The PDK used here is ASAP7 with modified .lib files: the timing, capacitance and power values were changed, while the .lef, .gds and wire RC files are unchanged. All results below are for the modified .lib, and differ from what the original PDK gives.

[src/rtl/key_scan_if.sv]
// Signal bundle between the keypad scanner and the board matrix / application logic.
// master = scanner side (drives rows and key reports), slave = matrix/consumer side.
interface key_scan_if;
    logic [3:0] col;
    logic [3:0] row;
    logic [3:0] key_code;
    logic       key_valid;
    logic       key_down;

    modport master (
        input  col,
        output row,
        output key_code,
        output key_valid,
        output key_down
    );

    modport slave (
        output col,
        input  row,
        input  key_code,
        input  key_valid,
        input  key_down
    );
endinterface

[src/rtl/key_scan.sv]
// 4x4 matrix-keypad scanner: one row low per slot, columns read back, frames debounced.
// state     | meaning
// IDLE      | no key accepted, waiting for a hit frame
// PRESS_DEB | counting consecutive frames with the same candidate code
// HELD      | press accepted, key_down high
// REL_DEB   | counting consecutive empty frames before release
module key_scan #(
    parameter int unsigned SCAN_DIV        = 50000,
    parameter int unsigned DEBOUNCE_FRAMES = 5
) (
    input  logic       CLK,
    input  logic       RST,
    key_scan_if.master kif
);

    localparam logic [15:0] DIV_LAST = 16'(SCAN_DIV - 1);
    localparam logic [7:0]  DEB_N    = 8'(DEBOUNCE_FRAMES);

    typedef enum logic [1:0] {
        IDLE      = 2'd0,
        PRESS_DEB = 2'd1,
        HELD      = 2'd2,
        REL_DEB   = 2'd3
    } state_t;

    state_t      state_q, state_d;
    logic [3:0]  col_m_q, col_s_q;
    logic [15:0] div_q, div_d;
    logic [1:0]  r_q, r_d;
    logic        hit_q, hit_d;
    logic [3:0]  code_q, code_d;
    logic [3:0]  cand_q, cand_d;
    logic [7:0]  cnt_q, cnt_d;
    logic [3:0]  key_code_q, key_code_d;
    logic        key_valid_q, key_valid_d;
    logic        key_down_q, key_down_d;

    logic        tick;
    logic        frame_done;
    logic [3:0]  col_low;
    logic        any_low;
    logic [1:0]  col_idx;
    logic        frame_hit;
    logic [3:0]  frame_code;
    logic [7:0]  cnt_inc;

    always_comb begin
        col_low = ~col_s_q;
        any_low = |col_low;
        col_idx = 2'd0;
        if (col_low[0])      col_idx = 2'd0;
        else if (col_low[1]) col_idx = 2'd1;
        else if (col_low[2]) col_idx = 2'd2;
        else if (col_low[3]) col_idx = 2'd3;

        tick       = (div_q == DIV_LAST);
        frame_done = tick && (r_q == 2'd3);
        // An earlier row already latched wins, which gives the lowest code overall.
        frame_hit  = hit_q | any_low;
        frame_code = hit_q ? code_q : {2'd3, col_idx};
        cnt_inc    = cnt_q + 8'd1;

        div_d       = tick ? 16'd0 : div_q + 16'd1;
        r_d         = tick ? r_q + 2'd1 : r_q;
        hit_d       = hit_q;
        code_d      = code_q;
        state_d     = state_q;
        cand_d      = cand_q;
        cnt_d       = cnt_q;
        key_code_d  = key_code_q;
        key_valid_d = 1'b0;
        key_down_d  = key_down_q;

        if (tick) begin
            if (r_q != 2'd3) begin
                if (!hit_q && any_low) begin
                    hit_d  = 1'b1;
                    code_d = {r_q, col_idx};
                end
            end else begin
                hit_d  = 1'b0;
                code_d = 4'd0;
            end
        end

        if (frame_done) begin
            case (state_q)
                IDLE: begin
                    if (frame_hit) begin
                        cand_d  = frame_code;
                        cnt_d   = 8'd1;
                        state_d = PRESS_DEB;
                    end
                end
                PRESS_DEB: begin
                    if (frame_hit && (frame_code == cand_q)) begin
                        cnt_d = cnt_inc;
                        if (cnt_inc == DEB_N) begin
                            key_code_d  = cand_q;
                            key_valid_d = 1'b1;
                            key_down_d  = 1'b1;
                            state_d     = HELD;
                        end
                    end else begin
                        cnt_d   = 8'd0;
                        state_d = IDLE;
                    end
                end
                HELD: begin
                    if (!frame_hit) begin
                        cnt_d   = 8'd1;
                        state_d = REL_DEB;
                    end
                end
                REL_DEB: begin
                    if (frame_hit) begin
                        state_d = HELD;
                    end else begin
                        cnt_d = cnt_inc;
                        if (cnt_inc == DEB_N) begin
                            key_down_d = 1'b0;
                            state_d    = IDLE;
                        end
                    end
                end
                default: state_d = IDLE;
            endcase
        end
    end

    always_ff @(posedge CLK or posedge RST) begin
        if (RST) begin
            col_m_q     <= 4'hF;
            col_s_q     <= 4'hF;
            div_q       <= 16'd0;
            r_q         <= 2'd0;
            hit_q       <= 1'b0;
            code_q      <= 4'd0;
            state_q     <= IDLE;
            cand_q      <= 4'd0;
            cnt_q       <= 8'd0;
            key_code_q  <= 4'd0;
            key_valid_q <= 1'b0;
            key_down_q  <= 1'b0;
        end else begin
            col_m_q     <= kif.col;
            col_s_q     <= col_m_q;
            div_q       <= div_d;
            r_q         <= r_d;
            hit_q       <= hit_d;
            code_q      <= code_d;
            state_q     <= state_d;
            cand_q      <= cand_d;
            cnt_q       <= cnt_d;
            key_code_q  <= key_code_d;
            key_valid_q <= key_valid_d;
            key_down_q  <= key_down_d;
        end
    end

    assign kif.row       = ~(4'b0001 << r_q);
    assign kif.key_code  = key_code_q;
    assign kif.key_valid = key_valid_q;
    assign kif.key_down  = key_down_q;

endmodule

[src/flat_wrapper.sv]
// flat-port wrapper written by rule: the top's interface ports become plain ports
module key_scan_flat 
#(
    parameter int unsigned SCAN_DIV        = 50000,
    parameter int unsigned DEBOUNCE_FRAMES = 5
)
  (CLK, RST, kif_col, kif_row, kif_key_code, kif_key_valid, kif_key_down);
  key_scan_if kif_i ();
  input  logic CLK;
  input  logic RST;
  input wire logic [$bits(kif_i.col)-1:0] kif_col;
  output wire logic [$bits(kif_i.row)-1:0] kif_row;
  output wire logic [$bits(kif_i.key_code)-1:0] kif_key_code;
  output wire logic [$bits(kif_i.key_valid)-1:0] kif_key_valid;
  output wire logic [$bits(kif_i.key_down)-1:0] kif_key_down;
  assign kif_i.col = kif_col;
  assign kif_row = kif_i.row;
  assign kif_key_code = kif_i.key_code;
  assign kif_key_valid = kif_i.key_valid;
  assign kif_key_down = kif_i.key_down;
  key_scan #(.SCAN_DIV(SCAN_DIV), .DEBOUNCE_FRAMES(DEBOUNCE_FRAMES)) u_core (.CLK(CLK), .RST(RST), .kif(kif_i));
endmodule
[config.mk]
export PLATFORM = asap7
export DESIGN_NAME = key_scan_flat
export DESIGN_NICKNAME = d
export VERILOG_FILES = /design/src/rtl/key_scan_if.sv /design/src/rtl/key_scan.sv /design/src/flat_wrapper.sv
export SDC_FILE = /design/constraint.sdc
export NUM_CORES = 1
export LEC_CHECK = 0
export ABC_AREA = 1
export BC_NLDM_LIB_FILES = /design/modified/asap7sc7p5t_AO_RVT_FF_nldm_211120.lib /design/modified/asap7sc7p5t_INVBUF_RVT_FF_nldm_220122.lib /design/modified/asap7sc7p5t_OA_RVT_FF_nldm_211120.lib /design/modified/asap7sc7p5t_SIMPLE_RVT_FF_nldm_211120.lib /design/modified/asap7sc7p5t_SEQ_RVT_FF_nldm_220123.lib
export CORE_UTILIZATION = 50
export CORNER = BC
export CTS_CLUSTER_SIZE = 12
export DETAILED_ROUTE_END_ITERATION = 10
export DONT_BUFFER_PORTS = 1
export GPL_TIMING_DRIVEN = 0
export PLACE_DENSITY = 0.72
export SYNTH_ARGS = -nofsm -noshare
export SYNTH_HDL_FRONTEND = slang
export SYNTH_SLANG_ARGS = --single-unit
[constraint.sdc]
# times in ps, capacitances in fF
create_clock -name CLK -period 170 [get_ports CLK]
set_input_delay 17 -clock CLK [delete_from_list [all_inputs] [get_ports CLK]]
set_output_delay 17 -clock CLK [all_outputs]
set_load 2 [all_outputs]
[asap7_excerpts/config.mk]
# Some lines of asap7/config.mk
# A value set with ?= is a default, which the design's own settings replace.
export DONT_USE_CELLS          = *x1p*_ASAP7* *xp*_ASAP7*
export DONT_USE_CELLS          += SDF* ICG*
export IO_PLACER_H             ?= M4
export IO_PLACER_V             ?= M5
export MIN_ROUTING_LAYER       ?= M2
export MIN_CLK_ROUTING_LAYER   ?= M4
export MAX_ROUTING_LAYER       ?= M7
[asap7_excerpts/tech.lef]
# Some lines of asap7/lef/asap7_tech_1x_201209.lef
LAYER M1
  TYPE ROUTING ;
  DIRECTION VERTICAL ;
  PITCH 0.036 ;
  WIDTH 0.018 ;
END M1
LAYER M2
  TYPE ROUTING ;
  DIRECTION HORIZONTAL ;
  WIDTH 0.018 ;
  PITCH 0.045 0.036 ;
END M2
LAYER M3
  TYPE ROUTING ;
  DIRECTION VERTICAL ;
  PITCH 0.036 ;
  WIDTH 0.018 ;
END M3
LAYER M4
  TYPE ROUTING ;
  DIRECTION HORIZONTAL ;
  PITCH 0.048 ;
  WIDTH 0.024 ;
END M4
LAYER M5
  TYPE ROUTING ;
  DIRECTION VERTICAL ;
  PITCH 0.048 ;
  WIDTH 0.024 ;
END M5
LAYER M6
  TYPE ROUTING ;
  DIRECTION HORIZONTAL ;
  PITCH 0.064 ;
  WIDTH 0.032 ;
END M6
LAYER M7
  TYPE ROUTING ;
  DIRECTION VERTICAL ;
  PITCH 0.064 ;
  WIDTH 0.032 ;
  TYPE ROUTING ;
  DIRECTION VERTICAL ;
END M7
# Some lines of asap7/lef/asap7sc7p5t_28_R_1x_220121a.lef
SITE asap7sc7p5t
  CLASS CORE ;
  SIZE 0.054 BY 0.270 ;
END asap7sc7p5t
[asap7_excerpts/setRC.tcl]
# Some lines of asap7/setRC.tcl
# Resistance in kohm and capacitance in fF, per um of wire. Final timing uses extracted values instead.
set_layer_rc -layer M2 -resistance 4.62311E-02 -capacitance 1.84542E-01
set_layer_rc -layer M3 -resistance 3.63251E-02 -capacitance 1.53955E-01
set_layer_rc -layer M4 -resistance 2.03083E-02 -capacitance 1.89434E-01
set_layer_rc -layer M5 -resistance 1.93005E-02 -capacitance 1.71593E-01
set_layer_rc -layer M6 -resistance 1.18619E-02 -capacitance 1.76146E-01
set_layer_rc -layer M7 -resistance 1.25311E-02 -capacitance 1.47030E-01
set_wire_rc -signal -resistance 3.23151E-02 -capacitance 1.73323E-01
set_wire_rc -clock -resistance 5.13971E-02 -capacitance 1.44549E-01
[asap7_excerpts/modified/cells.lib]
/* modified .lib: these are not the original PDK's values */
/* An excerpt, not the whole library; the values are the modified ones that the flow read. Cells:
   for some kinds of gate, the type with the most instances after synthesis of run 1. It also covers
   part of the worst setup path after synthesis of run 1. Delay tables are given for some arcs of
   that path, cut to the rows and columns near its slews and loads. Where several tables fit an
   arc's edges, the slowest sets its delay; tables that set no delay on this path are left out. The
   other tables are samples, cut to their first index points. All files have the units and
   conditions of the first. Everything else is left out. */
/* /design/modified/asap7sc7p5t_AO_RVT_FF_nldm_211120.lib (modified) */
library (asap7sc7p5t_AO_RVT_FF_nldm_211120) {
  delay_model : table_lookup;
  capacitive_load_unit (1,ff);
  leakage_power_unit : "1pW";
  time_unit : "1ps";
  voltage_unit : "1V";
  input_threshold_pct_fall : 50;
  input_threshold_pct_rise : 50;
  nom_voltage : 0.77;
  output_threshold_pct_fall : 50;
  output_threshold_pct_rise : 50;
  slew_lower_threshold_pct_fall : 10;
  slew_lower_threshold_pct_rise : 10;
  slew_upper_threshold_pct_fall : 90;
  slew_upper_threshold_pct_rise : 90;
  lu_table_template (delay_template_7x7_x1) {
    variable_1 : input_net_transition;
    variable_2 : total_output_net_capacitance;
  }
  cell (AOI21x1_ASAP7_75t_R) {
    area : 0.11664;
    leakage_power () {
      value : 58.1707;
    }
    pin (Y) {
      direction : output;
      function : "(!A1 * !B) + (!A2 * !B)";
      max_capacitance : 23.04;
      timing () {
        related_pin : "A1";
        timing_sense : negative_unate;
        timing_type : combinational;
        cell_rise (delay_template_7x7_x1) {
          index_1 ("5, 10, 20");
          index_2 ("0.36, 0.72, 1.44");
          values ( \
            "5.19228, 6.0938, 7.81151", \
            "6.01026, 7.01248, 8.75994", \
            "7.1294, 8.2834, 10.3437" \
          );
        }
      }
    }
    pin (A1) {
      direction : input;
      capacitance : 1.30178;
    }
    pin (A2) {
      direction : input;
      capacitance : 1.14426;
    }
    pin (B) {
      direction : input;
      capacitance : 1.3037;
    }
  }
}
/* /design/modified/asap7sc7p5t_INVBUF_RVT_FF_nldm_220122.lib (modified) */
library (asap7sc7p5t_INVBUF_RVT_FF_nldm_211120) {
  lu_table_template (delay_template_7x7_x1) {
    variable_1 : input_net_transition;
    variable_2 : total_output_net_capacitance;
  }
  power_lut_template (power_template_7x7_x1) {
    variable_1 : input_transition_time;
    variable_2 : total_output_net_capacitance;
  }
  cell (BUFx3_ASAP7_75t_R) {
    area : 0.08748;
    pin (Y) {
      direction : output;
      function : "A";
      max_capacitance : 92.16;
      timing () {
        related_pin : "A";
        timing_sense : positive_unate;
        timing_type : combinational;
        cell_rise (delay_template_7x7_x1) {
          index_1 ("5, 10, 20");
          index_2 ("2.88, 5.76, 11.52, 23.04");
          values ( \
            "12.6072, 15.3601, 20.409, 30.1775", \
            "14.0387, 16.7812, 21.8229, 31.5927", \
            "16.6202, 19.3747, 24.3756, 34.1486" \
          );
        }
      }
    }
    pin (A) {
      direction : input;
      capacitance : 0.52707;
    }
  }
  cell (BUFx6f_ASAP7_75t_R) {
    area : 0.1458;
    leakage_power () {
      value : 237.446;
    }
    pin (Y) {
      direction : output;
      function : "A";
      max_capacitance : 184.32;
    }
    pin (A) {
      direction : input;
      capacitance : 1.0132;
    }
  }
  cell (INVx1_ASAP7_75t_R) {
    area : 0.04374;
    leakage_power () {
      value : 25.7668;
    }
    pin (Y) {
      direction : output;
      function : "!A";
      max_capacitance : 46.08;
      timing () {
        related_pin : "A";
        timing_sense : negative_unate;
        timing_type : combinational;
        cell_fall (delay_template_7x7_x1) {
          index_1 ("5, 10, 20");
          index_2 ("0.72, 1.44, 2.88");
          values ( \
            "3.52017, 4.78409, 7.29701", \
            "4.43282, 5.95253, 8.52727", \
            "5.58105, 7.62015, 10.7692" \
          );
        }
      }
      internal_power () {
        related_pin : "A";
        rise_power (power_template_7x7_x1) {
          index_1 ("5, 10");
          index_2 ("0.72, 1.44, 2.88");
          values ( \
            "0.0921073, 0.094862, 0.0971223", \
            "0.0886835, 0.0903414, 0.0920193" \
          );
        }
      }
    }
    pin (A) {
      direction : input;
      capacitance : 0.519624;
    }
  }
}
/* /design/modified/asap7sc7p5t_OA_RVT_FF_nldm_211120.lib (modified) */
library (asap7sc7p5t_OA_RVT_FF_nldm_211120) {
  lu_table_template (delay_template_7x7_x1) {
    variable_1 : input_net_transition;
    variable_2 : total_output_net_capacitance;
  }
  cell (OA21x2_ASAP7_75t_R) {
    area : 0.10206;
    leakage_power () {
      value : 78.1394;
    }
    pin (Y) {
      direction : output;
      function : "(A1 * B) + (A2 * B)";
      max_capacitance : 92.16;
      timing () {
        related_pin : "A1";
        timing_sense : positive_unate;
        timing_type : combinational;
        cell_rise (delay_template_7x7_x1) {
          index_1 ("5, 10");
          index_2 ("1.44, 2.88, 5.76");
          values ( \
            "16.2535, 18.8833, 23.3879", \
            "17.7722, 20.4027, 24.9038" \
          );
        }
      }
    }
    pin (A1) {
      direction : input;
      capacitance : 0.60599;
    }
    pin (A2) {
      direction : input;
      capacitance : 0.63552;
    }
    pin (B) {
      direction : input;
      capacitance : 0.623595;
    }
  }
}
/* /design/modified/asap7sc7p5t_SIMPLE_RVT_FF_nldm_211120.lib (modified) */
library (asap7sc7p5t_SIMPLE_RVT_FF_nldm_250407) {
  lu_table_template (delay_template_7x7) {
    variable_1 : input_net_transition;
    variable_2 : total_output_net_capacitance;
  }
  power_lut_template (power_template_7x7) {
    variable_1 : input_transition_time;
    variable_2 : total_output_net_capacitance;
  }
  cell (AND3x1_ASAP7_75t_R) {
    area : 0.08748;
    cell_leakage_power : 46.4273;
    leakage_power () {
      value : 46.4273;
    }
    pin (Y) {
      direction : output;
      function : "(A * B * C)";
      max_capacitance : 46.08;
    }
    pin (A) {
      direction : input;
      capacitance : 0.685988;
    }
    pin (B) {
      direction : input;
      capacitance : 0.643069;
    }
    pin (C) {
      direction : input;
      capacitance : 0.677688;
    }
  }
  cell (AND3x4_ASAP7_75t_R) {
    area : 0.20412;
    pin (Y) {
      direction : output;
      function : "(A * B * C)";
      max_capacitance : 184.32;
      timing () {
        related_pin : "A";
        timing_sense : positive_unate;
        timing_type : combinational;
        cell_fall (delay_template_7x7) {
          index_1 ("5, 10, 20");
          index_2 ("2.88, 5.76");
          values ( \
            "13.2671, 15.1949", \
            "14.5625, 16.4757", \
            "17.1573, 19.0674" \
          );
        }
      }
    }
    pin (A) {
      direction : input;
      capacitance : 1.13952;
    }
    pin (B) {
      direction : input;
      capacitance : 1.09275;
    }
    pin (C) {
      direction : input;
      capacitance : 1.13;
    }
  }
  cell (NAND2x1_ASAP7_75t_R) {
    area : 0.08748;
    cell_leakage_power : 77.4042;
    leakage_power () {
      value : 77.4042;
    }
    pin (Y) {
      direction : output;
      function : "(!A) + (!B)";
      max_capacitance : 46.08;
      timing () {
        related_pin : "A";
        timing_sense : negative_unate;
        timing_type : combinational;
        cell_rise (delay_template_7x7) {
          index_1 ("5, 10, 20");
          index_2 ("0.72, 1.44");
          values ( \
            "9.92632, 12.4892", \
            "12.0243, 14.6025", \
            "15.7367, 18.8044" \
          );
        }
      }
    }
    pin (A) {
      direction : input;
      capacitance : 1.03582;
    }
    pin (B) {
      direction : input;
      capacitance : 1.03733;
    }
  }
  cell (NOR2x1_ASAP7_75t_R) {
    area : 0.08748;
    cell_leakage_power : 54.13;
    leakage_power () {
      value : 54.13;
    }
    pin (Y) {
      direction : output;
      function : "(!A * !B)";
      max_capacitance : 46.08;
      timing () {
        related_pin : "A";
        timing_sense : negative_unate;
        timing_type : combinational;
        cell_fall (delay_template_7x7) {
          index_1 ("10, 20, 40");
          index_2 ("1.44, 2.88, 5.76, 11.52");
          values ( \
            "9.04341, 12.0917, 18.0599, 29.8551", \
            "11.4865, 14.8578, 20.8626, 32.6724", \
            "14.8436, 19.225, 26.3714, 38.3779" \
          );
        }
      }
      internal_power () {
        related_pin : "B";
        rise_power (power_template_7x7) {
          index_1 ("5, 10, 20");
          index_2 ("0.72, 1.44");
          values ( \
            "0.396288, 0.405447", \
            "0.386106, 0.393701", \
            "0.384307, 0.38816" \
          );
        }
      }
    }
    pin (A) {
      direction : input;
      capacitance : 0.936918;
    }
    pin (B) {
      direction : input;
      capacitance : 0.949603;
    }
  }
  cell (OR2x2_ASAP7_75t_R) {
    area : 0.08748;
    cell_leakage_power : 86.5072;
    leakage_power () {
      value : 86.5072;
    }
    pin (Y) {
      direction : output;
      function : "(A) + (B)";
      max_capacitance : 92.16;
      timing () {
        related_pin : "B";
        timing_sense : positive_unate;
        timing_type : combinational;
        cell_rise (delay_template_7x7) {
          index_1 ("5, 10");
          index_2 ("1.44, 2.88");
          values ( \
            "11.4947, 13.4923", \
            "12.7865, 14.7803" \
          );
        }
      }
    }
    pin (A) {
      direction : input;
      capacitance : 0.499484;
    }
    pin (B) {
      direction : input;
      capacitance : 0.497677;
    }
  }
  cell (TIEHIx1_ASAP7_75t_R) {
    area : 0.04374;
    cell_leakage_power : 0.812955;
    leakage_power () {
      value : 0.812955;
    }
    pin (H) {
      direction : output;
      function : "1";
    }
  }
  cell (XOR2x1_ASAP7_75t_R) {
    area : 0.17496;
    pin (Y) {
      direction : output;
      function : "(A * !B) + (!A * B)";
      max_capacitance : 46.08;
      timing () {
        related_pin : "A";
        timing_sense : positive_unate;
        timing_type : combinational;
        when : "!B";
        cell_fall (delay_template_7x7) {
          index_1 ("5, 10");
          index_2 ("0.72, 1.44");
          values ( \
            "16.1267, 17.5596", \
            "17.2522, 18.6806" \
          );
        }
      }
    }
    pin (A) {
      direction : input;
      capacitance : 1.25833;
    }
    pin (B) {
      direction : input;
      capacitance : 1.25572;
    }
  }
  cell (XOR2x2_ASAP7_75t_R) {
    area : 0.16038;
    cell_leakage_power : 126.176;
    leakage_power () {
      value : 126.176;
    }
    pin (Y) {
      direction : output;
      function : "(A * !B) + (!A * B)";
      max_capacitance : 92.16;
    }
    pin (A) {
      direction : input;
      capacitance : 0.736911;
    }
    pin (B) {
      direction : input;
      capacitance : 0.800488;
    }
  }
}
/* /design/modified/asap7sc7p5t_SEQ_RVT_FF_nldm_220123.lib (modified) */
library (asap7sc7p5t_SEQ_RVT_FF_nldm_220123) {
  lu_table_template (delay_template_7x7) {
    variable_1 : input_net_transition;
    variable_2 : total_output_net_capacitance;
  }
  power_lut_template (passive_power_template_7x1) {
    variable_1 : input_transition_time;
  }
  cell (DFFASRHQNx1_ASAP7_75t_R) {
    area : 0.37908;
    leakage_power () {
      value : 163.977;
    }
    pin (QN) {
      direction : output;
      function : "IQN";
      max_capacitance : 46.08;
      timing () {
        related_pin : "CLK";
        timing_sense : non_unate;
        timing_type : rising_edge;
        cell_rise (delay_template_7x7) {
          index_1 ("5, 10");
          index_2 ("2.88, 5.76");
          values ( \
            "39.3596, 47.5859", \
            "40.6584, 48.883" \
          );
        }
      }
    }
    pin (CLK) {
      direction : input;
      capacitance : 0.417616;
      internal_power () {
        when : "(!D * !RESETN * !SETN * !QN)";
        rise_power (passive_power_template_7x1) {
          index_1 ("5, 10, 20");
          values ( \
            "0.230805, 0.227465, 0.224231" \
          );
        }
      }
    }
    pin (D) {
      direction : input;
      capacitance : 0.517446;
    }
    pin (RESETN) {
      direction : input;
      capacitance : 0.666414;
    }
    pin (SETN) {
      direction : input;
      capacitance : 0.966502;
    }
    ff (IQN,IQNN) {
      clear : "!SETN";
      clocked_on : "CLK";
      next_state : "!D";
      preset : "!RESETN";
    }
  }
}
Results with the modified .lib:
Use of the excerpt's cells after synthesis of run 1
- instances and area (library cell ; number ; area (µm²)):
    INVx1 ; 76 ; 3.324
    DFFASRHQNx1 ; 51 ; 19.333
    NOR2x1 ; 43 ; 3.762
    AND3x1 ; 32 ; 2.799
    AOI21x1 ; 28 ; 3.266
    XOR2x2 ; 11 ; 1.764
    OA21x2 ; 9 ; 0.919
    AND3x4 ; 2 ; 0.408
    BUFx6f ; 2 ; 0.292
    NAND2x1 ; 2 ; 0.175
    XOR2x1 ; 1 ; 0.175
    BUFx3 ; 1 ; 0.087
    OR2x2 ; 1 ; 0.087
    TIEHIx1 ; 1 ; 0.044
    types not in the excerpt (17) ; 61 ; 6.940
    total ; 321 ; 43.376

Worst setup path after synthesis of run 1, arc by arc
No wires, ideal clock.
- kind: register -> register
- clock arrival at the launching flip-flop: 0.0 ps
- arcs (library cell ; arc ; transitions ; slew at the input (ps) ; load capacitance (fF) ; arc delay (ps)):
    DFFASRHQNx1 ; CLK->QN ; rise->rise ; 0.0 ; 3.03 ; 38.5
    NOR2x1 ; A->Y ; rise->fall ; 24.0 ; 2.96 ; 15.9
    AND3x4 ; A->Y ; fall->fall ; 19.3 ; 4.57 ; 18.1
    XOR2x1 ; A->Y ; fall->fall ; 8.5 ; 0.58 ; 16.6
    AND2x2 ; A->Y ; fall->fall ; 12.0 ; 1.00 ; 12.8
    INVx2 ; A->Y ; fall->rise ; 4.9 ; 2.60 ; 4.8
    AND3x1 ; C->Y ; rise->rise ; 6.8 ; 0.53 ; 13.0
    BUFx3 ; A->Y ; rise->rise ; 6.3 ; 7.22 ; 17.0
    INVx1 ; A->Y ; rise->fall ; 16.6 ; 0.94 ; 5.8
    NOR2x1 ; A->Y ; fall->rise ; 6.7 ; 0.50 ; 5.9
    OR2x2 ; B->Y ; rise->rise ; 7.4 ; 0.52 ; 10.8
- arrival: 159.3 ps
- data required time: 157.7 ps
- slack: -1.6 ps

Results with the modified .lib:
==> results of run 1 <==
==> registers in the layout, summed over array words and instances, names as in the netlist <==
name / count
u_core.state_q: 2
u_core.div_q: 16
u_core.r_q: 2
u_core.cnt_q: 8
u_core.hit_q: 1
u_core.kif.key_code: 4
u_core.kif.key_down: 1
u_core.col_m_q: 4
u_core.col_s_q: 4
u_core.kif.key_valid: 1
u_core.cand_q: 4
u_core.code_q: 4
==> metal layers <==
layer  routed length (µm)  vias to the layer above  global-route usage [%]  part of all wire [%]
M4                     47                       11                   1.927                   7.1
M2                    243                     1545                   14.29                    37
M6                      0                        0                       0                     0
M1                      -                     1146                       -                     -
M5                      9                        0                   1.432                   1.4
M3                    363                      115                   14.53                    55
M7                      0                        -                       0                     0
==> worst reg2reg max path, stage delays in order, from the launching register on <==
cell and delay, ps:
DFFASRHQNx1 43, NOR2x1 16, AND3x4 21, XOR2x1 18
AND2x2 13, INVx2 5, AND3x1 14, BUFx6f 12
BUFx12f 12, AO21x1 11
==> power groups by stage <==
stage | Sequential [µW] | Combinational, µW | Clock [µW]
final | 189 | 41.4 | 244
after floorplan | 196 | 24.1 | 0
after detailed placement | 196 | 26.7 | 0
after global placement | 196 | 26.4 | 0
after global routing | 189 | 44.5 | 257
after CTS | 189 | 34.8 | 248
==> how the worst max path moves through the flow <==
| stage | start | endpoint | slack, ps | depth (start not counted) |
|---|---|---|---|---|
| after floorplan | u_core.col_s_q[0]$_DFF_PP1_ | u_core.cnt_q[5]$_DFFE_PP0P_ | 0.7 | 10 |
| after global placement | u_core.col_s_q[0]$_DFF_PP1_ | u_core.cnt_q[5]$_DFFE_PP0P_ | -5 | 10 |
| after detailed placement | u_core.col_s_q[0]$_DFF_PP1_ | u_core.cnt_q[5]$_DFFE_PP0P_ | -6 | 10 |
| after CTS | u_core.col_s_q[3]$_DFF_PP1_ | u_core.state_q[1]$_DFFE_PP0P_ | -7 | 11 |
| after global routing | u_core.col_s_q[1]$_DFF_PP1_ | u_core.cnt_q[2]$_DFFE_PP0P_ | -13 | 9 |
| final | u_core.col_s_q[1]$_DFF_PP1_ | u_core.cnt_q[2]$_DFFE_PP0P_ | -8 | 9 |
==> through the flow <==
step / setup TNS, ps / total power, µW / area [µm²] / hold WS [ps]
after floorplan: 0 / 219.6 / 45.59 / 8.524
after global placement: -6.956 / 222.0 / 47.57 / 8.559
after detailed placement: -11.85 / 222.4 / 47.57 / 8.565
after CTS: -37.85 / 472.5 / 51.13 / 6.842
after global routing: -173.6 / 491.1 / 54.11 / 0.5360
final: -75.61 / 474.5 / 54.11 / 1.670
==> synthesized netlist by cell type <==
master        n
INVx1        76
DFFASRHQNx1  51
NOR2x1       43
AND3x1       32
AOI21x1      28
AND2x2       14
XOR2x2       11
AO21x1       10
OA21x2        9
OAI21x1       8
NOR3x1        6
AND4x1        4
AND2x4        3
NOR2x2        3
AND3x4        2
AOI22x1       2
BUFx6f        2
INVx2         2
NAND2x1       2
XNOR2x2       2
AND4x2        1
AND5x1        1
BUFx2         1
BUFx3         1
INVx3         1
INVx6         1
NAND2x2       1
NOR3x2        1
OR2x2         1
TIEHIx1       1
XOR2x1        1
==> area by class of cell <==
cell class                 count  area (µm²)  area share (%)
multi-input combinational    185       20.57           38.02
sequential                    51       19.33           35.73
timing repair buffer          48       4.505           8.327
inverter                      80       3.703           6.845
tie                           51       2.231           4.123
tap                           68       1.983           3.665
clock buffer                   6      0.8019           1.482
buffer                         4      0.5103          0.9431
clock inverter                 2      0.4666          0.8623
==> placed cells by master (no fill, tap or decap), types with 2 or more instances in the layout <==
cell type / synthesis / layout
AND2x2: 14 / 13
AND2x4: 3 / 4
AND3x1: 32 / 28
AND3x4: 2 / 6
AND4x1: 4 / 4
AO21x1: 10 / 9
AOI21x1: 28 / 28
AOI22x1: 2 / 2
BUFx2: 1 / 25
BUFx3: 1 / 24
BUFx6f: 2 / 6
DFFASRHQNx1: 51 / 51
INVx1: 76 / 71
INVx2: 2 / 7
INVx6: 1 / 2
NAND2x1: 2 / 2
NOR2x1: 43 / 41
NOR2x2: 3 / 5
NOR3x1: 6 / 6
OA21x2: 9 / 9
OAI21x1: 8 / 8
TIEHIx1: 1 / 51
XNOR2x2: 2 / 2
XOR2x2: 11 / 11
==> cells by family after synthesis <==
family	share of synthesized area, %
compound gates	14.49
xor+xnor	5.210
buf+inv	9.412
flops	44.57
other cells	0.1008
simple gates	26.22
==> repair_timing <==
action / CTS / global route
setup buffers: 10 / 18
hold buffers: 16 / 3
endpoints found under the hold margin: 4 / 20
pin swaps: 5 / 16
gates resized for setup: 5 / 13
endpoints found under the setup margin: 20 / 21
==> run_results.csv, run 1 <==
group,metric,value,unit
pwr,p_sw,171.5,µW
cells_and_area,nFillCells,442,
clock_tree,cts_buffer_depth,2,
clock_tree,htreeDepth,2,
global_route,grt_pass1_wl,1104,µm
pwr,total_leakage_power,0.02512,µW
cells_and_area,fin_cells,495,
clock_tree,tritoncts,"built",
pwr,swShare,36.14,%
timing,setup_ws,-7.784,ps
global_route,track_usage,6.622,%
detailed_routing,drtPass1Iterations,2,
setup_path,max_stage_delay,43,ps
timing,rsz0062_at_grt,"true",
placed_design,io_buffers,0,
detailed_routing,viasPerCell,5.691,
yosys,synth_top_area_share,44.57,%
floorplanning,coreArea,85.26,µm²
clock_tree,cts_root_buffer,"BUFx2",
pwr,share_seq_of_total_power,39.9,%
floorplanning,dieArea,128.0,µm²
yosys,syn_area_per_cell,0.1351,µm²
pwr,intPower,303.0,µW
pwr,p_comb_share,8.7,%
yosys,synth_area,43.38,µm²
min_path,hp-class,"in -> async",
setup_path,end_kind,"register",
floorplanning,initial_core_util,50.87,%
clock_tree,cts.sinks,51,
job,drv_cap,0,
detailed_routing,route.detailed.drc,0,
setup_path,ff2ff_setup_slack,-8,ps
setup_path,crit_arrival,206,ps
detailed_routing,vias,2817,
setup_path,r2r_cells,9,
cells_and_area,drive_above_1_share,29.04,%
floorplanning,die_h,11.31,µm
timing,fmax,5625,MHz
yosys,syn-instance-count,321,
clock_tree,clk_latency,39,ps
timing,setup_viol,15,
timing,slew_viol_final,0,
pwr,power.density,8770,nW/µm²
setup_path,critPathSlowestCell,"DFFASRHQNx1",
yosys,ys_types,31,
setup_path,critPathLaunchType,"register",
detailed_routing,first_iter_violations,53,
setup_path,cp.required,198,ps
timing,maxSlewHeadroom,82.24,%
setup_path,critPathKind,"reg -> reg",
yosys,synthTopCellsByArea,"DFFASRHQNx1, NOR2x1, INVx1",
detailed_routing,wire_per_inst,1.339,µm
yosys,ys_seq_area_share,44.57,%
floorplanning,boundaryPins,16,
global_route,grt_max_degree,52,
status,status,"complete, but fails checks",
timing,timing_worst_slew_pin_value,56.84,ps
placed_design,gp_congestion,0.5496,
yosys,ys_seq_elements,51,
placed_design,placedCellCount,439,
cells_and_area,diodes,0,
timing,hold_viol_final,0,
detailed_routing,ant_nets,0,
timing,fin_worst_skew,4.861,ps
pwr,p_clk_share,51.4,%
detailed_routing,routed_wl,663,µm
floorplanning,rows,34,
pwr,vdd_drop_max,4.098,mV
yosys,yosys.area.top_type,"DFFASRHQNx1",
setup_path,reg2reg_from,"u_core.col_s_q[1]$_DFF_PP1_",
setup_path,cp_num_buf_inv,3,
timing,period_share,104.6,%
global_route,grt_pass1_vias,2606,
placed_design,detailedPlacementHpwl,474.9,µm
clock_tree,path_clk_slew,33,ps
setup_path,critical_path.top_delay_family,"simple AND/OR/NAND/NOR gates",
clock_tree,cts-buffers-inserted,5,
timing,period_needed,177.8,ps
placed_design,dp_slack,-5.978,ps
status,violations,"negative setup slack",
cells_and_area,syn_to_final_growth,24.74,%
global_route,gr-total-overflow,0,
floorplanning,die_w,11.31,µm
setup_path,path_cells,"NOR2x1 > AND3x4 > XOR2x1 > AND2x2 > INVx2 > AND3x1 > BUFx6f > BUFx12f > AO21x1",
setup_path,cp_max_fo,5,
yosys,yosysWarnings,1,
setup_path,worstReg2RegEnd,"u_core.cnt_q[2]$_DFFE_PP0P_",
cells_and_area,utilization,63.46,%
cells_and_area,fin_nets,432,
Power figures use the tool's default switching activity.
==> run 2, diff against run 1 <==
--- a/config.mk
+++ b/config.mk
@@ -7,13 +7,15 @@
 export LEC_CHECK = 0
 export ABC_AREA = 1
 export BC_NLDM_LIB_FILES = /design/modified/asap7sc7p5t_AO_RVT_FF_nldm_211120.lib /design/modified/asap7sc7p5t_INVBUF_RVT_FF_nldm_220122.lib /design/modified/asap7sc7p5t_OA_RVT_FF_nldm_211120.lib /design/modified/asap7sc7p5t_SIMPLE_RVT_FF_nldm_211120.lib /design/modified/asap7sc7p5t_SEQ_RVT_FF_nldm_220123.lib
-export CORE_UTILIZATION = 50
+export CELL_PAD_IN_SITES_DETAIL_PLACEMENT = 1
+export CELL_PAD_IN_SITES_GLOBAL_PLACEMENT = 1
+export CORE_UTILIZATION = 46
 export CORNER = BC
 export CTS_CLUSTER_SIZE = 12
 export DETAILED_ROUTE_END_ITERATION = 10
 export DONT_BUFFER_PORTS = 1
 export GPL_TIMING_DRIVEN = 0
-export PLACE_DENSITY = 0.72
+export PLACE_DENSITY = 0.8
 export SYNTH_ARGS = -nofsm -noshare
 export SYNTH_HDL_FRONTEND = slang
 export SYNTH_SLANG_ARGS = --single-unit
Results with the modified .lib:
==> run 2 against run 1 <==
The flow still finishes with violations (negative setup slack). Sequential share of layout area is 0.40 points higher. First-iteration DRC count decreased by 26%. Utilization fell by 4.9 points. Clock power hardly changed. Maximum frequency shrank 1.2%. Largest power group unchanged. Final cell count fell by 0.20%. Worst setup slack lost 2.2 ps. Global-route usage up 0.46 points. Die area rose by 7.1%. Cell area decreased by 1.1%.
==> run_results.csv, run 2 (synthesis results as in run 1) <==
group,metric,value,unit
setup_path,cp_max_fo,4,
floorplanning,coreArea,91.34,µm²
detailed_routing,dr.max_layer_used,"M5",
pwr,p_comb_share,9.2,%
floorplanning,die_w,11.71,µm
cells_and_area,diodes,0,
detailed_routing,ant_nets,0,
pwr,share_seq_of_total_power,39.5,%
floorplanning,die_h,11.71,µm
pwr,vdd_drop_max,3.402,mV
placed_design,detailedPlacementHpwl,540.4,µm
placed_design,io_buffers,0,
detailed_routing,viasPerCell,5.877,
placed_design,gp_congestion,0.5483,
timing,period_share,105.9,%
detailed_routing,wirelength_m2,286,µm
clock_tree,cts_buffer_depth,2,
pwr,power.density,8961,nW/µm²
detailed_routing,route.detailed.drc,0,
timing,slew_viol_final,0,
detailed_routing,vias,2903,
cells_and_area,final_area,53.51,µm²
min_path,hp-class,"in -> reg",
global_route,grt_max_degree,52,
clock_tree,cts.sinks,51,
timing,setup_ws,-9.957,ps
pwr,p_sw,175.2,µW
pwr,p_clk_share,51.3,%
timing,rsz0062_at_grt,"true",
timing,fin_worst_skew,5.843,ps
setup_path,crit_top_cell,"NOR2x1",
cells_and_area,reg_top3,"u_core.div_q (16), u_core.cnt_q (8)",
cells_and_area,regMostFlops,"u_core.div_q",
floorplanning,initial_core_util,47.49,%
cells_and_area,utilization,58.58,%
setup_path,critPathSlowestCell,"DFFASRHQNx1",
job,drv_cap,0,
clock_tree,cts-buffers-inserted,5,
floorplanning,rows,35,
detailed_routing,wl_m3,467,µm
setup_path,max_stage_delay,45,ps
cells_and_area,syn_to_final_growth,23.36,%
pwr,power,479.5,µW
pwr,intPower,304.3,µW
detailed_routing,m4WireLength,38,µm
setup_path,crit_arrival,209,ps
detailed_routing,first_iter_violations,39,
detailed_routing,drtPass1Iterations,3,
global_route,track_usage,7.079,%
detailed_routing,wire_per_inst,1.630,µm
floorplanning,dieArea,137.1,µm²
setup_path,critPathKind,"reg -> reg",
cells_and_area,drive_above_1_share,28.77,%
setup_path,cp.required,199,ps
detailed_routing,routed_wl,805,µm
timing,period_needed,180.0,ps
timing,maxSlewHeadroom,80.73,%
status,status,"complete, but fails checks",
timing,fin_tns_setup,-76.60,ps
status,violations,"negative setup slack",
global_route,grt_pass1_vias,2766,
timing,fmax,5557,MHz
pwr,total_leakage_power,0.02436,µW
timing,setup_viol,15,
cells_and_area,fin_nets,429,
cells_and_area,mostFrequentLayoutCell,"INVx1",
clock_tree,clk_latency,40,ps
setup_path,path_cells,"NOR2x1 > INVx1 > AOI21x1 > INVx1 > AOI21x1 > OAI21x1 > NOR2x1 > AOI21x1 > NOR2x1 > NOR3x1 > NOR2x1",
clock_tree,tritoncts,"built",
cells_and_area,nFillCells,680,
floorplanning,boundaryPins,16,
cells_and_area,final_cell_mix,"INVx1, DFFASRHQNx1, TIEHIx1",
timing,whs,7.232,ps
clock_tree,cts_root_buffer,"BUFx2",
pwr,swShare,36.54,%
setup_path,critPathLaunchType,"register",
clock_tree,htreeDepth,2,
global_route,grt_pass1_wl,1251,µm
timing,timing_worst_slew_pin_value,61.67,ps
cells_and_area,largest_register_ffs,16,
global_route,gr-total-overflow,0,
setup_path,end_kind,"register",
timing,hold_viol_final,0,
clock_tree,path_clk_slew,35,ps
placed_design,place_area,47.63,µm²
[run 2: cell count changes in the layout (fill, tap and decap cells not counted), sizes merged]
| cell | delta |
|---|---|
| BUF | -3 |
[run 2: critical path: cells and delay by family, from the launching register on]
| family | cells | cell delay [ps] |
|---|---|---|
| DFF | 1 | 45 |
| and+or+nand+nor | 5 | 60 |
| buffers and inverters | 2 | 16 |
| AOI/OAI and AO/OA | 4 | 45 |
[run 2: final timing paths]
kind / from / endpoint / slack (ps) / depth (start not counted)
hold / removal: kif_col[3] / u_core.col_m_q[3]$_DFF_PP1_ / 7 / 4
setup / recovery: u_core.col_s_q[3]$_DFF_PP1_ / u_core.state_q[1]$_DFFE_PP0P_ / -10 / 11
max in group asynchronous: RST / u_core.col_m_q[1]$_DFF_PP1_ / 108 / 5
hold reg to reg: u_core.col_m_q[0]$_DFF_PP1_ / u_core.col_s_q[0]$_DFF_PP1_ / 26 / 1
min in group asynchronous: RST / u_core.cnt_q[0]$_DFFE_PP0P_ / 11 / 4
setup reg to reg: u_core.col_s_q[3]$_DFF_PP1_ / u_core.state_q[1]$_DFFE_PP0P_ / -10 / 11
[run 2: power groups by stage]
stage | clock network [µW] | registers (µW) | logic, µW
after floorplan | 0 | 196 | 24.1
final | 246 | 189 | 43.9
after global routing | 261 | 190 | 47.2
after CTS | 250 | 189 | 35.7
after global placement | 0 | 196 | 26.5
after detailed placement | 0 | 196 | 26.8
[run 2: routing by layer]
layer | GRT usage [%] | vias up
M4 | 1.911 | 14
M1 | - | 1140
M2 | 14.15 | 1666
M3 | 16.60 | 83
M7 | 0 | -
M5 | 1.369 | 0
M6 | 0 | 0
[run 2: through the flow]
stage               instances  setup slack (ps)
CTS                       479            -7.009
global route              494            -15.52
floorplan                 371            0.7186
detailed placement        441            -6.694
global placement          441            -5.852
finish                    494            -9.957
[run 2: repair_timing]
action / 4_1_cts / 5_1_grt
setup endpoints to repair: 21 / 22
hold buffers: 16 / 4
cloned: 0 / 1
resized for setup: 6 / 17
setup buffers: 14 / 9
pin swaps: 9 / 13
hold endpoints to repair: 4 / 21
[run 2: area by class of cell]
| class | count | area (µm²) | share of cell area [%] |
|---|---|---|---|
| buffer | 4 | 0.5103 | 0.9537 |
| sequential | 51 | 19.33 | 36.13 |
| tap | 70 | 2.041 | 3.815 |
| inverter | 80 | 3.747 | 7.003 |
| multi-input combinational | 185 | 20.46 | 38.23 |
| clock inverter | 2 | 0.4228 | 0.7902 |
| tie | 51 | 2.231 | 4.169 |
| clock buffer | 6 | 0.8019 | 1.499 |
| timing repair buffer | 45 | 3.966 | 7.411 |
==> run 3, diff against run 2 <==
--- a/config.mk
+++ b/config.mk
@@ -9,13 +9,13 @@
 export BC_NLDM_LIB_FILES = /design/modified/asap7sc7p5t_AO_RVT_FF_nldm_211120.lib /design/modified/asap7sc7p5t_INVBUF_RVT_FF_nldm_220122.lib /design/modified/asap7sc7p5t_OA_RVT_FF_nldm_211120.lib /design/modified/asap7sc7p5t_SIMPLE_RVT_FF_nldm_211120.lib /design/modified/asap7sc7p5t_SEQ_RVT_FF_nldm_220123.lib
 export CELL_PAD_IN_SITES_DETAIL_PLACEMENT = 1
 export CELL_PAD_IN_SITES_GLOBAL_PLACEMENT = 1
-export CORE_UTILIZATION = 46
+export CORE_UTILIZATION = 37
 export CORNER = BC
 export CTS_CLUSTER_SIZE = 12
 export DETAILED_ROUTE_END_ITERATION = 10
 export DONT_BUFFER_PORTS = 1
 export GPL_TIMING_DRIVEN = 0
-export PLACE_DENSITY = 0.8
+export PLACE_DENSITY = 0.65
 export SYNTH_ARGS = -nofsm -noshare
 export SYNTH_HDL_FRONTEND = slang
 export SYNTH_SLANG_ARGS = --single-unit
==> constraint.sdc (replaced) <==
# times in ps, capacitances in fF
create_clock -name CLK -period 210 [get_ports CLK]
set_input_delay 21 -clock CLK [delete_from_list [all_inputs] [get_ports CLK]]
set_output_delay 21 -clock CLK [all_outputs]
set_load 2 [all_outputs]
Results with the modified .lib:
==> run 3 against run 2 <==
The flow now finishes without violations. Final cell count shrank 3.2%. Clock power shrank 15%. Utilization shrank 14 points. Critical endpoint is now u_core.cnt_q[5]$_DFFE_PP0P_. Largest power group unchanged.
==> run_results.csv, run 3 (synthesis results as in run 1) <==
group,metric,value,unit
status,status,"finished clean",
timing,slew_viol_final,0,
setup_path,crit_top_cell,"NOR2x1",
floorplanning,die_w,12.83,µm
floorplanning,die_h,12.83,µm
timing,fin_worst_skew,3.819,ps
timing,timing_worst_slew_pin_value,37.93,ps
clock_tree,path_clk_slew,22,ps
setup_path,cp_num_buf_inv,3,
cells_and_area,regMostFlops,"u_core.div_q",
setup_path,crit_start,"u_core.col_s_q[0]$_DFF_PP1_",
setup_path,max_stage_delay,45,ps
setup_path,reg2reg_from,"u_core.col_s_q[0]$_DFF_PP1_",
timing,rsz0062_at_grt,"false",
clock_tree,cts-buffers-inserted,5,
cells_and_area,drive_above_1_share,21.25,%
timing,fin_tns_setup,0,ps
global_route,gr-total-overflow,0,
placed_design,gp_congestion,0.5067,
placed_design,place_area,48.48,µm²
clock_tree,cts.sinks,51,
cells_and_area,syn_to_final_growth,18.05,%
clock_tree,htreeDepth,2,
cells_and_area,seq_area,19.33,µm²
setup_path,critical_path.top_delay_family,"simple AND/OR/NAND/NOR gates",
pwr,power,395.5,µW
cells_and_area,multi_input_area,19.92,µm²
clock_tree,tritoncts,"built",
timing,setup_viol,0,
detailed_routing,first_iter_violations,34,
clock_tree,clk_latency,41,ps
setup_path,cp.required,239,ps
cells_and_area,nFillCells,761,
setup_path,path_depth,10,
timing,fmax,5346,MHz
floorplanning,initial_core_util,38.14,%
global_route,use_m2,12.64,%
timing,hold_viol_final,0,
global_route,track_usage,5.560,%
cells_and_area,reg_top3,"u_core.div_q (16), u_core.cnt_q (8)",
setup_path,cp_max_fo,9,
global_route,grtUsagem4,1.603,%
detailed_routing,wire_per_inst,1.446,µm
setup_path,critPathLaunchType,"register",
setup_path,crit_arrival,216,ps
floorplanning,rows,39,
clock_tree,cts_root_buffer,"BUFx4",
cells_and_area,largest_register_ffs,16,
detailed_routing,drtPass1Iterations,2,
cells_and_area,mostFrequentLayoutCell,"INVx1",
pwr,power.density,7724,nW/µm²
detailed_routing,route.detailed.drc,0,
timing,period_share,89.08,%
pwr,total_leakage_power,0.02149,µW
timing,period_needed,187.1,ps
cells_and_area,diodes,0,
setup_path,worstSetupEndpoint,"u_core.cnt_q[5]$_DFFE_PP0P_",
global_route,grt_pass1_wl,1204,µm
job,drv_cap,0,
global_route,grt_pass1_vias,2653,
detailed_routing,routed_wl,691,µm
detailed_routing,ant_nets,0,
cells_and_area,utilization,45.03,%
setup_path,r2r_cells,10,
floorplanning,boundaryPins,16,
global_route,m3_usage,11.55,%
cells_and_area,fin_nets,405,
timing,maxSlewHeadroom,88.15,%
detailed_routing,viasPerCell,5.510,
pwr,vdd_drop_max,3.384,mV
floorplanning,dieArea,164.5,µm²
setup_path,ff2ff_setup_slack,23,ps
clock_tree,ctsResizeCount,0,
cells_and_area,final_area,51.21,µm²
setup_path,critPathKind,"reg -> reg",
setup_path,critPathSlowestCell,"DFFASRHQNx1",
floorplanning,coreArea,113.7,µm²
global_route,grt_max_degree,21,
clock_tree,cts_buffer_depth,2,
cells_and_area,final_cell_mix,"INVx1, DFFASRHQNx1, TIEHIx1",
setup_path,end_kind,"register",
min_path,hp-class,"in -> async",
placed_design,io_buffers,0,
setup_path,path_cells,"NOR2x1 > AND3x4 > XOR2x1 > AND2x2 > INVx2 > AND3x1 > BUFx3 > INVx1 > NOR2x1 > OR2x2",
global_route,grt_busiest_layer,"M2",
detailed_routing,vias,2634,
setup_path,worstReg2RegEnd,"u_core.cnt_q[5]$_DFFE_PP0P_",
placed_design,detailedPlacementHpwl,556.2,µm
## run 3: metrics by stage
step	instances	hold slack [ps]	setup WS, ps
finish	478	4.651	22.94
global route	478	3.851	16.66
CTS	478	5.317	24.32
detailed placement	451	12.56	28.27
global placement	449	12.56	29.68
floorplan	371	12.52	38.39
## run 3: worst min-delay path: stages
cell	delay [ps]
BUFx2	10
BUFx2	11
INVx1	6
BUFx16f	16
## run 3: repair_timing
item	4_1_cts	5_1_grt
setup buffers	0	0
endpoints found under the hold margin	16	0
setup endpoints to repair	0	0
hold buffers	19	0
## run 3: how the worst min path moves through the flow
stage	from	endpoint	slack, ps	depth (start not counted)
after floorplan	kif_col[0]	u_core.col_m_q[0]$_DFF_PP1_	13	0
after global placement	kif_col[2]	u_core.col_m_q[2]$_DFF_PP1_	13	0
after detailed placement	kif_col[1]	u_core.col_m_q[1]$_DFF_PP1_	13	0
after CTS	RST	u_core.div_q[2]$_DFF_PP0_	5	4
after global routing	RST	u_core.code_q[0]$_DFFE_PP0P_	4	4
final	RST	u_core.code_q[0]$_DFFE_PP0P_	5	4
## run 3: power breakdown
part           switching [µW]  internal [µW]  total [µW]
clock network             110           99.5         210
registers                1.80            152         154
logic                    21.7           10.4        32.1
total                     134            262         395
## run 3: layer usage
layer / vias to the layer above / wire length [µm]
M1: 1092 / -
M2: 1498 / 298
M3: 33 / 356
M4: 11 / 24
M5: 0 / 12
M6: 0 / 0
M7: - / 0
## run 3: final cells by class
| class | count | area share [%] |
|---|---|---|
| Multi-Input combinational cell | 185 | 38.90 |
| Sequential cell | 51 | 37.76 |
| Buffer | 4 | 0.8827 |
| Timing Repair Buffer | 21 | 3.958 |
| Clock inverter | 2 | 0.7688 |
| Clock buffer | 6 | 1.851 |
| Inverter | 80 | 7.090 |
| Tie cell | 51 | 4.356 |
| Tap cell | 78 | 4.442 |
